File: src/rtl/regbank_pkg.sv
// regbank_pkg: shared widths, arbiter state and request record for regbank_arbiter
package regbank_pkg;
  localparam int DATA_W = 8;
  localparam int ADDR_W = 3;
  typedef enum logic {ARB, LOCKED} arb_state_e;
  typedef struct packed {
    logic              we;
    logic [ADDR_W-1:0] waddr;
    logic [DATA_W-1:0] wdata;
    logic [ADDR_W-1:0] raddr1;
    logic [ADDR_W-1:0] raddr2;
  } req_t;
  function automatic req_t unpack_req(
    input logic [1:0]          we,
    input logic [2*ADDR_W-1:0] waddr,
    input logic [2*DATA_W-1:0] wdata,
    input logic [2*ADDR_W-1:0] raddr1,
    input logic [2*ADDR_W-1:0] raddr2,
    input int                  i
  );
    unpack_req.we     = we[i];
    unpack_req.waddr  = waddr[i*ADDR_W +: ADDR_W];
    unpack_req.wdata  = wdata[i*DATA_W +: DATA_W];
    unpack_req.raddr1 = raddr1[i*ADDR_W +: ADDR_W];
    unpack_req.raddr2 = raddr2[i*ADDR_W +: ADDR_W];
  endfunction
endpackage

File: src/rtl/regbank_arbiter_rr_arb2.sv
// rr_arb2: two-input round-robin grant, pointer moves to the loser after each grant
module rr_arb2 (
  input  logic       clk,
  input  logic       rst,
  input  logic [1:0] valid,
  output logic [1:0] gnt
);
  logic rr;
  always_comb gnt = valid[rr] ? (rr ? 2'b10 : 2'b01) : (valid[!rr] ? (rr ? 2'b01 : 2'b10) : 2'b00);
  always_ff @(posedge clk or negedge rst)
    if (!rst) rr <= 1'b0;
    else if (|gnt) rr <= ~gnt[1];
endmodule

File: src/rtl/regbank_arbiter.sv
// regbank_arbiter: two-client round-robin/lock arbiter for the 8x8 register bank
// REGBANK_ARB_FWD_EN forwards same-op write data onto matching read responses
module regbank_arbiter #(
  parameter int DATA_W   = regbank_pkg::DATA_W,
  parameter int ADDR_W   = regbank_pkg::ADDR_W,
  parameter int MAX_LOCK = 4
) (
  input  logic                clk,
  input  logic                rst,
  input  logic [1:0]          req_valid,
  output logic [1:0]          req_ready,
  input  logic [1:0]          req_lock,
  input  logic [1:0]          req_we,
  input  logic [2*ADDR_W-1:0] req_waddr,
  input  logic [2*DATA_W-1:0] req_wdata,
  input  logic [2*ADDR_W-1:0] req_raddr1,
  input  logic [2*ADDR_W-1:0] req_raddr2,
  output logic                bank_we,
  output logic [ADDR_W-1:0]   bank_waddr,
  output logic [DATA_W-1:0]   bank_wdata,
  output logic [ADDR_W-1:0]   bank_raddr1,
  output logic [ADDR_W-1:0]   bank_raddr2,
  input  logic [DATA_W-1:0]   bank_rdata1,
  input  logic [DATA_W-1:0]   bank_rdata2,
  output logic [1:0]          resp_valid,
  output logic [DATA_W-1:0]   resp_rdata1,
  output logic [DATA_W-1:0]   resp_rdata2
);
  import regbank_pkg::*;
  arb_state_e state, state_d;
  logic owner, owner_d;
  logic [3:0] lock_cnt, lock_cnt_d;
  logic [1:0] eligible, gnt;
  logic g, granted;
  req_t r;
  logic [DATA_W-1:0] rd1, rd2;
  // while locked only the owner is presented to the round-robin core
  assign eligible = state == LOCKED ? req_valid & (owner ? 2'b10 : 2'b01) : req_valid;
  rr_arb2 u_arb (.clk(clk), .rst(rst), .valid(eligible), .gnt(gnt));
  assign req_ready = rst ? gnt : 2'b00;
  assign granted = |req_ready;
  assign g = req_ready[1];
  assign r = unpack_req(req_we, req_waddr, req_wdata, req_raddr1, req_raddr2, int'(g));
  assign bank_we = granted & r.we;
  assign bank_waddr = granted ? r.waddr : '0;
  assign bank_wdata = granted ? r.wdata : '0;
  assign bank_raddr1 = granted ? r.raddr1 : '0;
  assign bank_raddr2 = granted ? r.raddr2 : '0;
`ifdef REGBANK_ARB_FWD_EN
  assign rd1 = r.we && r.waddr != '0 && r.raddr1 == r.waddr ? r.wdata : bank_rdata1;
  assign rd2 = r.we && r.waddr != '0 && r.raddr2 == r.waddr ? r.wdata : bank_rdata2;
`else
  assign rd1 = bank_rdata1;
  assign rd2 = bank_rdata2;
`endif
  always_comb begin
    state_d = state;
    owner_d = owner;
    lock_cnt_d = lock_cnt;
    if (state == ARB) begin
      if (granted && req_lock[g] && MAX_LOCK > 1) begin
        state_d = LOCKED;
        owner_d = g;
        lock_cnt_d = 4'd1;
      end
    end else if (req_valid[owner] && req_lock[owner] && int'(lock_cnt) + 1 < MAX_LOCK) begin
      lock_cnt_d = lock_cnt + 4'd1;
    end else begin
      state_d = ARB;
      lock_cnt_d = '0;
    end
  end
  always_ff @(posedge clk or negedge rst)
    if (!rst) begin
      state <= ARB;
      owner <= 1'b0;
      lock_cnt <= '0;
    end else begin
      state <= state_d;
      owner <= owner_d;
      lock_cnt <= lock_cnt_d;
    end
  always_ff @(posedge clk or negedge rst)
    if (!rst) begin
      resp_valid <= '0;
      resp_rdata1 <= '0;
      resp_rdata2 <= '0;
    end else begin
      resp_valid <= req_ready;
      if (granted) begin
        resp_rdata1 <= rd1;
        resp_rdata2 <= rd2;
      end
    end
endmodule

File: config.mk
export PLATFORM = asap7
export DESIGN_NAME = regbank_arbiter
export DESIGN_NICKNAME = d
export VERILOG_FILES = /design/src/rtl/regbank_pkg.sv /design/src/rtl/regbank_arbiter_rr_arb2.sv /design/src/rtl/regbank_arbiter.sv
export SDC_FILE = /design/constraint.sdc
export NUM_CORES = 1
export LEC_CHECK = 0
export BUFFER_PORTS_ARGS = -buffer_cell BUFx4_ASAP7_75t_R
export CAP_MARGIN = 20
export CELL_PAD_IN_SITES_DETAIL_PLACEMENT = 1
export CELL_PAD_IN_SITES_GLOBAL_PLACEMENT = 2
export CORE_MARGIN = 0.5
export CORE_UTILIZATION = 28
export CORNER = WC
export CTS_CLUSTER_DIAMETER = 50
export DETAILED_ROUTE_END_ITERATION = 10
export PLACE_DENSITY = 0.92
export SYNTH_ARGS = -nofsm -noshare
export SYNTH_HDL_FRONTEND = slang
export SYNTH_SLANG_ARGS = --single-unit
File: constraint.sdc
# times in ps, capacitances in fF
create_clock -name clk -period 580 [get_ports clk]
set_input_delay 116 -clock clk [delete_from_list [all_inputs] [get_ports clk]]
set_output_delay 116 -clock clk [all_outputs]
set_load 0.5 [all_outputs]
== Word-level counts from Yosys, hierarchy flattened ==
Index checks and enable logic that the tools add are counted.
Cells by class
  $add $sub $neg: 2
  multipliers: 1
  shift operators: 4
  reduce and logical (&&, ||, !) cells: 8
  magnitude comparators: 6
  bitwise logic cells: 4
  multiplexer cells: 29
Operator list (count)
  $shiftx 6x32->3: 2
  $shiftx 16x5->8: 1
  $mux 1: 15
  $mux 2: 7
  $mux 4: 3
  $lt 1x2->1 const B: 5
  $mux 3: 3
  $mux 8: 1
  $shiftx 6x4->3: 1
  $add 4x1->5 const B: 1
  $lt 5x3->1 const B: 1
  $add 4x1->4 const B: 1
  $reduce_or 2->1: 2
  $logic_and 1x1->1: 3
  $mul 1x2->3 const B: 1
  $and 2x2->2: 1
  $not 1->1: 2
  $reduce_and 2->1: 1
  $reduce_bool 2->1: 1
  $and 1x1->1: 1
  $logic_not 1->1: 1
Word-level totals
  input bits: 58
  register bits after elaboration: 25

== Logic depth before layout (Yosys ltp) ==
Gate-level depths: netlist of the first run.
  depth after elaboration: 13
  mapped depth: 7
  mapped depth without buffers: 6

== Hierarchy ==
From an unflattened synthesis of the first run, not the netlist that was laid out.
Unflattened totals
  cells, all modules: 153
  area, all modules: 20.252 um^2
Modules (own cells, without submodules)
  regbank_arbiter: seq. area each 8.340 um^2, times used 1, area an instance 19.275 um^2, cells each 146
  rr_arb2: seq. area each 0.379 um^2, times used 1, area an instance 0.977 um^2, cells each 7

== Worst setup path before layout of the first run ==
No wires, ideal clock.
  path kind: register to output
  start: register owner
  end: output bank_raddr1[0]
  arrival time: 346.1 ps
  setup slack: 117.9 ps
  data required time: 464.0 ps
  cell stages (with the launch flop): 6
  cell sequence: DFFASRHQNx1 -> AND2x2 -> AO21x1 -> OA21x2 -> BUFx2 -> AND2x4
Between the ends
  cells in the longest elaborated chain, start to end: 11
  elaborated cells between the ends (all ways): 14
RTL lines
  start: declaration: line regbank_arbiter.sv:31  | logic owner, owner_d;
  start signal: assignment: line regbank_arbiter.sv:80  | owner <= owner_d;
  $mux 2 (*): line regbank_arbiter.sv:38  | assign eligible = state == LOCKED ? req_valid & (owner ? 2'b10 : 2'b01) : req_valid;
  $and 2x2->2 (*): line regbank_arbiter.sv:38
  $mux 2 (*): line regbank_arbiter.sv:38
  $mux 1 (implied by the code) (2 in a row): line regbank_arbiter_rr_arb2.sv:9  | always_comb gnt = valid[rr] ? (rr ? 2'b10 : 2'b01) : (valid[!rr] ? (rr ? 2'b01 : 2'b10) : 2'b00);
  $mux 2: line regbank_arbiter_rr_arb2.sv:9
  $mux 2 (*): line regbank_arbiter_rr_arb2.sv:9
  $mux 2 (*): line regbank_arbiter.sv:40  | assign req_ready = rst ? gnt : 2'b00;
  $mul 1x2->3: line regbank_pkg.sv:24  | unpack_req.raddr1 = raddr1[i*ADDR_W +: ADDR_W];
  $shiftx 6x32->3: line regbank_pkg.sv:24
  $mux 3 (*): line regbank_arbiter.sv:47  | assign bank_raddr1 = granted ? r.raddr1 : '0;
  end: declaration: line regbank_arbiter.sv:21  | output logic [ADDR_W-1:0] bank_raddr1,
Every way passes the cells marked *; elsewhere a longest branch is shown, timed or not. The select of a mux whose other input is x is not followed.

== Worst setup path after layout of the first run ==
  start: register state
  end: output bank_we
Between the ends
  cells in the longest elaborated chain, start to end: 9
  elaborated cells between the ends (all ways): 12
RTL lines
  start: declaration: line regbank_arbiter.sv:30  | arb_state_e state, state_d;
  start signal: assignment: line regbank_arbiter.sv:79  | state <= state_d;
  $mux 2 (*): line regbank_arbiter.sv:38
  $mux 1 (implied by the code) (2 in a row): line regbank_arbiter_rr_arb2.sv:9
  $mux 2: line regbank_arbiter_rr_arb2.sv:9
  $mux 2 (*): line regbank_arbiter_rr_arb2.sv:9
  $mux 2 (*): line regbank_arbiter.sv:40
  $mux 1 (implied by the code) (2 in a row): line regbank_pkg.sv:21  | unpack_req.we = we[i];
  $and 1x1->1 (*): line regbank_arbiter.sv:44  | assign bank_we = granted & r.we;
  end: declaration: line regbank_arbiter.sv:18  | output logic bank_we,
Marked as above.

==> results of run 1 <==
-- kinds of logic (layout without fill, tap and decap cells) --
family / Yosys count / count (layout) / share of synthesized area (%)
compound gates: 50 / 50 / 20.07
buf+inv: 36 / 145 / 11.25
flops: 23 / 23 / 36.37
other cells: 1 / 23 / 0.1825
simple gates: 66 / 66 / 32.12
-- layer usage --
metal / part of all wire, % / global-route usage [%] / vias to the layer above
M7: 0 / 0 / -
M6: 0 / 0 / 0
M5: 9.0 / 3.390 / 0
M4: 8.7 / 1.635 / 64
M3: 46 / 12.21 / 120
M2: 36 / 13.41 / 987
M1: - / - / 793
-- sequential cells by signal (all words and copies together) (netlist names) --
register,cells
u_arb.rr,1
owner,1
resp_valid,2
resp_rdata1,8
resp_rdata2,8
state,1
lock_cnt,2
-- worst max-delay path, delay by kind of cell, from the launching register on --
family	cells	cell delay, ps
compound gates	2	85
buf+inv	3	76
simple gates	3	114
flops	1	117
-- timing repair --
action,4_1_cts,5_1_grt
gates resized for setup,3,40
pin swaps,0,17
cloned,0,2
setup buffers,2,9
hold buffers,0,0
endpoints found under the setup margin,18,18
-- cell usage in the layout, fill, tap and decap left out, drive strengths merged, types with 2 or more instances in the layout --
cell / n
BUF: 117
AO21: 38
AND2: 37
INV: 28
DFFASRHQN: 23
TIEHI: 23
NOR2: 17
OA21: 6
NAND2: 4
OR3: 3
AND3: 3
OA211: 2
AND4: 2
-- through the flow --
step	power (W)	utilization [%]
floorplan	0.00008832	-
global placement	0.0001122	42.42
detailed placement	0.0001130	42.42
CTS	0.0001299	42.99
global route	0.0001419	45.22
finish	0.0001358	45.22
-- cell type report --
class	count	area [um2]
multi-input combinational	116	12.51
tie	23	1.006
sequential	23	8.719
tap	68	1.983
fill	567	46.16
timing repair inverter	2	0.2041
inverter	26	1.225
timing repair buffer	113	12.17
clock buffer	4	0.2916
-- power by group through the flow --
stage	Combinational, W	Clock [W]	Sequential, W
6_report	0.0000736	0.0000158	0.0000464
5_1_grt	0.0000773	0.0000177	0.0000470
4_1_cts	0.0000669	0.0000166	0.0000464
3_5_place_dp	0.0000656	0	0.0000474
3_3_place_gp	0.0000649	0	0.0000473
2_1_floorplan	0.0000417	0	0.0000466
-- worst max-delay path by stage --
stage	start	end	depth (start not counted)
after detailed placement	req_valid[0]	bank_raddr2[1]	8
after global placement	req_valid[0]	bank_raddr2[0]	7
final	state	bank_we	8
after CTS	state	bank_raddr2[1]	7
after floorplan	owner	bank_raddr1[0]	5
after global routing	state	bank_raddr2[1]	8
==> flow_summary_export.csv, run 1 <==
group,metric,value,unit
outcome,outcome,"complete, but fails checks",
outcome,violations,"negative setup slack",
critical_path,ff2ff_setup_slack,104,ps
cts,cts_buffer_depth,2,
power_and_ir_drop,ir_worst_vdd,0.8176,mV
power_and_ir_drop,seq_power_share,34.2,%
grt,grt-ovfl-total,0,
detailed_routing,ant_nets,0,
die,chipWidth,10.25,um
power_and_ir_drop,clock_power_share,11.6,%
logic_synthesis,synth.top_cell.area_share,36.37,%
logic_synthesis,syn_area,23.97,um2
detailed_routing,firstDrtPassIters,4,
power_and_ir_drop,switching_share,31.52,%
die,start_util,28.44,%
power_and_ir_drop,power_density,3562,nW/um2
detailed_routing,post-route-drc-count,0,
detailed_routing,wl_m3,262,um
detailed_routing,wl_m4,49,um
critical_path,cp_slowest_cell,"DFFASRHQNx1",
logic_synthesis,synth_cells,176,
place,dpl.cell_count,358,
min_path,min_path_cells,2,
timing,fin_ws,-1.428,ps
critical_path,start_kind,"register",
timing,hold_ws,78.05,ps
logic_synthesis,ys_top_cells_by_count,"36 x AO21x1, 32 x AND2x4, 25 x INVx1",
critical_path,critPathMaxStageDelay,117,ps
finish,stdcell_area,38.11,um2
cts,clk_pin_slew,57,ps
timing,rsz0062_at_grt,"true",
critical_path,crit_path_cell_trace,"AND3x2, AO211x2, BUFx6f, INVx6, AND2x4, AO21x1, AND2x4, BUFx6f",
finish,syn_to_final_growth,59.00,%
grt,grt_pass1_wl,833,um
power_and_ir_drop,combPwrFrac,54.2,%
logic_synthesis,ys_ff_latch,23,
place,io_buffer_count,95,
timing,slew_headroom,50.50,%
cts,clk_latency,69,ps
detailed_routing,m2_length,201,um
critical_path,cp-end-kind,"output port",
min_path,worstHoldStart,"bank_rdata2[4]",
finish,finalNetCount,366,
die,core,84.27,um2
grt,grtUsageTotal,6.258,%
min_path,hold_end,"resp_rdata2[4]",
cts,cts-buffers-inserted,3,
min_path,min_path_type,"primary input to register",
critical_path,worstReg2RegEnd,"resp_rdata2[2]",
timing,finalSetupViolCount,2,
die,fp.dieH,10.25,um
grt,grt_max_degree,25,
cts,cts_tree,"done",
critical_path,cp_max_fo,6,
logic_synthesis,yosysTopAreaCell,"DFFASRHQNx1",
cts,htree_levels,1,
logic_synthesis,yosysWarningCount,1,
timing,fmax,1720,MHz
power_and_ir_drop,internal_power,0.00009244,W
cts,root_buffer,"BUFx2",
timing,min_period,581.4,ps
die,rows,34,
place,gp_congestion,0.5307,
place,pre_cts_ws,41.19,ps
die,io_pins,96,
logic_synthesis,avgSynthCellArea,0.1362,um2
detailed_routing,drtIter0Drc,43,
detailed_routing,vias,1964,
finish,drive_gt1_share,55.70,%
detailed_routing,wirelength,565,um
power_and_ir_drop,leakage,539.8,nW
critical_path,cp.arrival,465,ps
die,dieArea,105.1,um2
place,dpl_cell_area,35.75,um2
detailed_routing,routedWlPerCell,1.507,um
detailed_routing,via_per_inst,5.237,
critical_path,cp.required,464,ps
power_and_ir_drop,p_sw,0.00004279,W
finish,antennaDiodeCount,0,
timing,finalHoldViolCount,0,
finish,stdcell_count,375,
timing,maxSlewViolCount,0,
timing,setup_tns,-1.782,ps
logic_synthesis,synthArstFlopShare,100.0,%
critical_path,criticalPathCategory,"register to output port",
grt,grt_pass1_vias,1967,
logic_synthesis,synth-main-ff-cell,"DFFASRHQNx1",
run,maxCapViolCount,0,
logic_synthesis,yosysUniqueCellTypes,26,
logic_synthesis,synthTopCellsByArea,"DFFASRHQNx1 36%, AND2x4 19%, AO21x1 13%",
critical_path,rr_startpoint,"owner",
timing,skew,6.090,ps
critical_path,ff2ff_path_depth,7,
logic_synthesis,synth_seq_area_share,36.37,%
timing,period_share,100.2,%
timing,tightest_slew,158.4,ps
cts,cts_sinks,23,
logic_synthesis,synth_most_common_cell,"AO21x1",
place,dp_hpwl,436.3,um
(Power assumes the default switching activity.)
==> run 2, diff against run 1 <==
--- a/config.mk
+++ b/config.mk
@@ -9,7 +9,7 @@
 export CAP_MARGIN = 20
 export CELL_PAD_IN_SITES_DETAIL_PLACEMENT = 1
 export CELL_PAD_IN_SITES_GLOBAL_PLACEMENT = 2
-export CORE_MARGIN = 0.5
+export CORE_ASPECT_RATIO = 1.5
 export CORE_UTILIZATION = 28
 export CORNER = WC
 export CTS_CLUSTER_DIAMETER = 50
==> flow_summary_export.csv, run 2 (synthesis gave the netlist of run 1 again) <==
group,metric,value,unit
place,pre_cts_ws,39.55,ps
detailed_routing,m2_length,181,um
critical_path,cp.required,464,ps
detailed_routing,via_per_inst,5.108,
critical_path,ff2ff_path_depth,5,
power_and_ir_drop,seq_power_share,34.4,%
detailed_routing,ant_nets,0,
timing,period_share,98.03,%
timing,fin_ws,11.45,ps
die,chipWidth,9.554,um
place,io_buffer_count,95,
place,gp_congestion,0.5184,
power_and_ir_drop,switching_share,31.76,%
detailed_routing,vias,1931,
detailed_routing,wirelength,603,um
finish,stdcell_area,36.74,um2
cts,cts_sinks,23,
timing,maxSlewViolCount,0,
finish,seq_area,8.719,um2
timing,rsz0062_at_grt,"true",
grt,grtUsageTotal,5.886,%
timing,slew_headroom,38.53,%
critical_path,start_kind,"register",
timing,tightest_slew,196.7,ps
finish,finalNetCount,355,
critical_path,cp.arrival,453,ps
cts,htree_levels,1,
critical_path,cp_max_fo,22,
power_and_ir_drop,clock_power_share,15.1,%
critical_path,ff2ff_setup_slack,100,ps
finish,multi_input_area,12.51,um2
power_and_ir_drop,leakage,487.2,nW
timing,min_period,568.5,ps
grt,grt-ovfl-total,0,
cts,cts_buffer_depth,2,
detailed_routing,wl_m4,59,um
place,dpl_cell_area,36.23,um2
detailed_routing,firstDrtPassIters,3,
critical_path,cp-end-kind,"output port",
finish,largestRegisters,"resp_rdata1 (8), resp_rdata2 (8)",
power_and_ir_drop,power,0.0001331,W
finish,drive_gt1_share,53.72,%
outcome,outcome,"finished clean",
critical_path,rr_startpoint,"state",
cts,cts_tree,"done",
cts,root_buffer,"BUFx4",
power_and_ir_drop,combPwrFrac,50.6,%
finish,final_core_util,44.22,%
finish,final_cell_mix,"98 x BUFx4, 36 x AO21x1, 32 x AND2x4, 25 x INVx1",
detailed_routing,routedWlPerCell,1.595,um
power_and_ir_drop,power_density,3623,nW/um2
timing,skew,3.164,ps
grt,grt_max_degree,30,
finish,syn_to_final_growth,53.28,%
die,dieArea,127.4,um2
die,fp.dieH,13.33,um
timing,fmax,1759,MHz
detailed_routing,wl_m3,298,um
grt,grt_pass1_vias,2027,
critical_path,criticalPathCategory,"register to output port",
place,dp_hpwl,514.2,um
die,rows,41,
finish,fill_cells,584,
critical_path,worstReg2RegEnd,"state",
run,maxCapViolCount,0,
cts,clk_pin_slew,39,ps
die,io_pins,96,
timing,finalHoldViolCount,0,
detailed_routing,drtIter0Drc,35,
grt,grt_pass1_wl,950,um
cts,clk_latency,77,ps
min_path,min_path_type,"primary input to asynchronous set/reset pin",
finish,antennaDiodeCount,0,
power_and_ir_drop,internal_power,0.00009035,W
finish,layout_commonest_cell,"BUFx4",
cts,cts-buffers-inserted,3,
timing,finalSetupViolCount,0,
detailed_routing,post-route-drc-count,0,
power_and_ir_drop,ir_worst_vdd,0.9483,mV
die,start_util,28.85,%
die,core,83.09,um2
power_and_ir_drop,p_sw,0.00004228,W
-- run 2: cell type report --
cell class | instances | area share (%)
clock buffer | 3 | 0.8333
clock inverter | 1 | 0.2381
inverter | 26 | 3.294
multi-input combinational | 116 | 34.05
sequential | 23 | 23.73
tap | 82 | 6.508
tie | 23 | 2.738
timing repair buffer | 104 | 28.61
-- run 2: worst max-delay path by stage --
| stage | startpoint | to | slack (ps) | cells past startpoint |
|---|---|---|---|---|
| 5_1_grt | state | bank_raddr1[0] | -6 | 7 |
| 3_3_place_gp | req_valid[0] | bank_we | 44 | 7 |
| 6_report | state | bank_wdata[4] | 11 | 7 |
| 2_1_floorplan | owner | bank_raddr1[0] | 118 | 5 |
| 4_1_cts | state | bank_wdata[4] | 3 | 7 |
| 3_5_place_dp | req_valid[0] | bank_wdata[2] | 40 | 7 |
-- run 2: what timing repair did --
| action | in CTS | in global routing |
|---|---|---|
| endpoints found under the setup margin | 15 | 16 |
| hold buffers | 0 | 0 |
| setup buffers | 1 | 0 |
| pin swaps | 0 | 0 |
| gates resized for setup | 1 | 2 |
-- run 2: metrics by stage --
| step | instances | setup TNS [ps] | hold slack [ps] |
|---|---|---|---|
| final | 378 | 0 | 33.43 |
| after global routing | 378 | -86.31 | 31.05 |
| after CTS | 378 | 0 | 31.83 |
| after detailed placement | 373 | 0 | 110.5 |
| after global placement | 373 | 0 | 108.7 |
| after floorplan | 198 | 0 | 87.75 |
-- run 2: metal layers --
layer / global-route usage, % / up-vias / part of all wire, %
M1: - / 771 / -
M2: 10.24 / 972 / 30
M3: 12.54 / 124 / 49
M4: 2.072 / 64 / 9.8
M5: 3.897 / 0 / 11
M6: 0 / 0 / 0
M7: 0 / - / 0
-- run 2: critical path: stages (launching register included) --
cell	delay, ps
DFFASRHQNx1	100
AND3x2	53
AO211x2	48
INVx6	33
AND2x4	38
AO21x1	35
AND2x4	29
BUFx4	38
-- run 2: power groups by stage --
stage               Clock [W]  Sequential, W  Combinational, W
finish              0.0000201      0.0000457         0.0000673
global route        0.0000218      0.0000463         0.0000710
CTS                 0.0000210      0.0000458         0.0000681
detailed placement          0      0.0000470         0.0000670
global placement            0      0.0000468         0.0000662
floorplan                   0      0.0000466         0.0000417
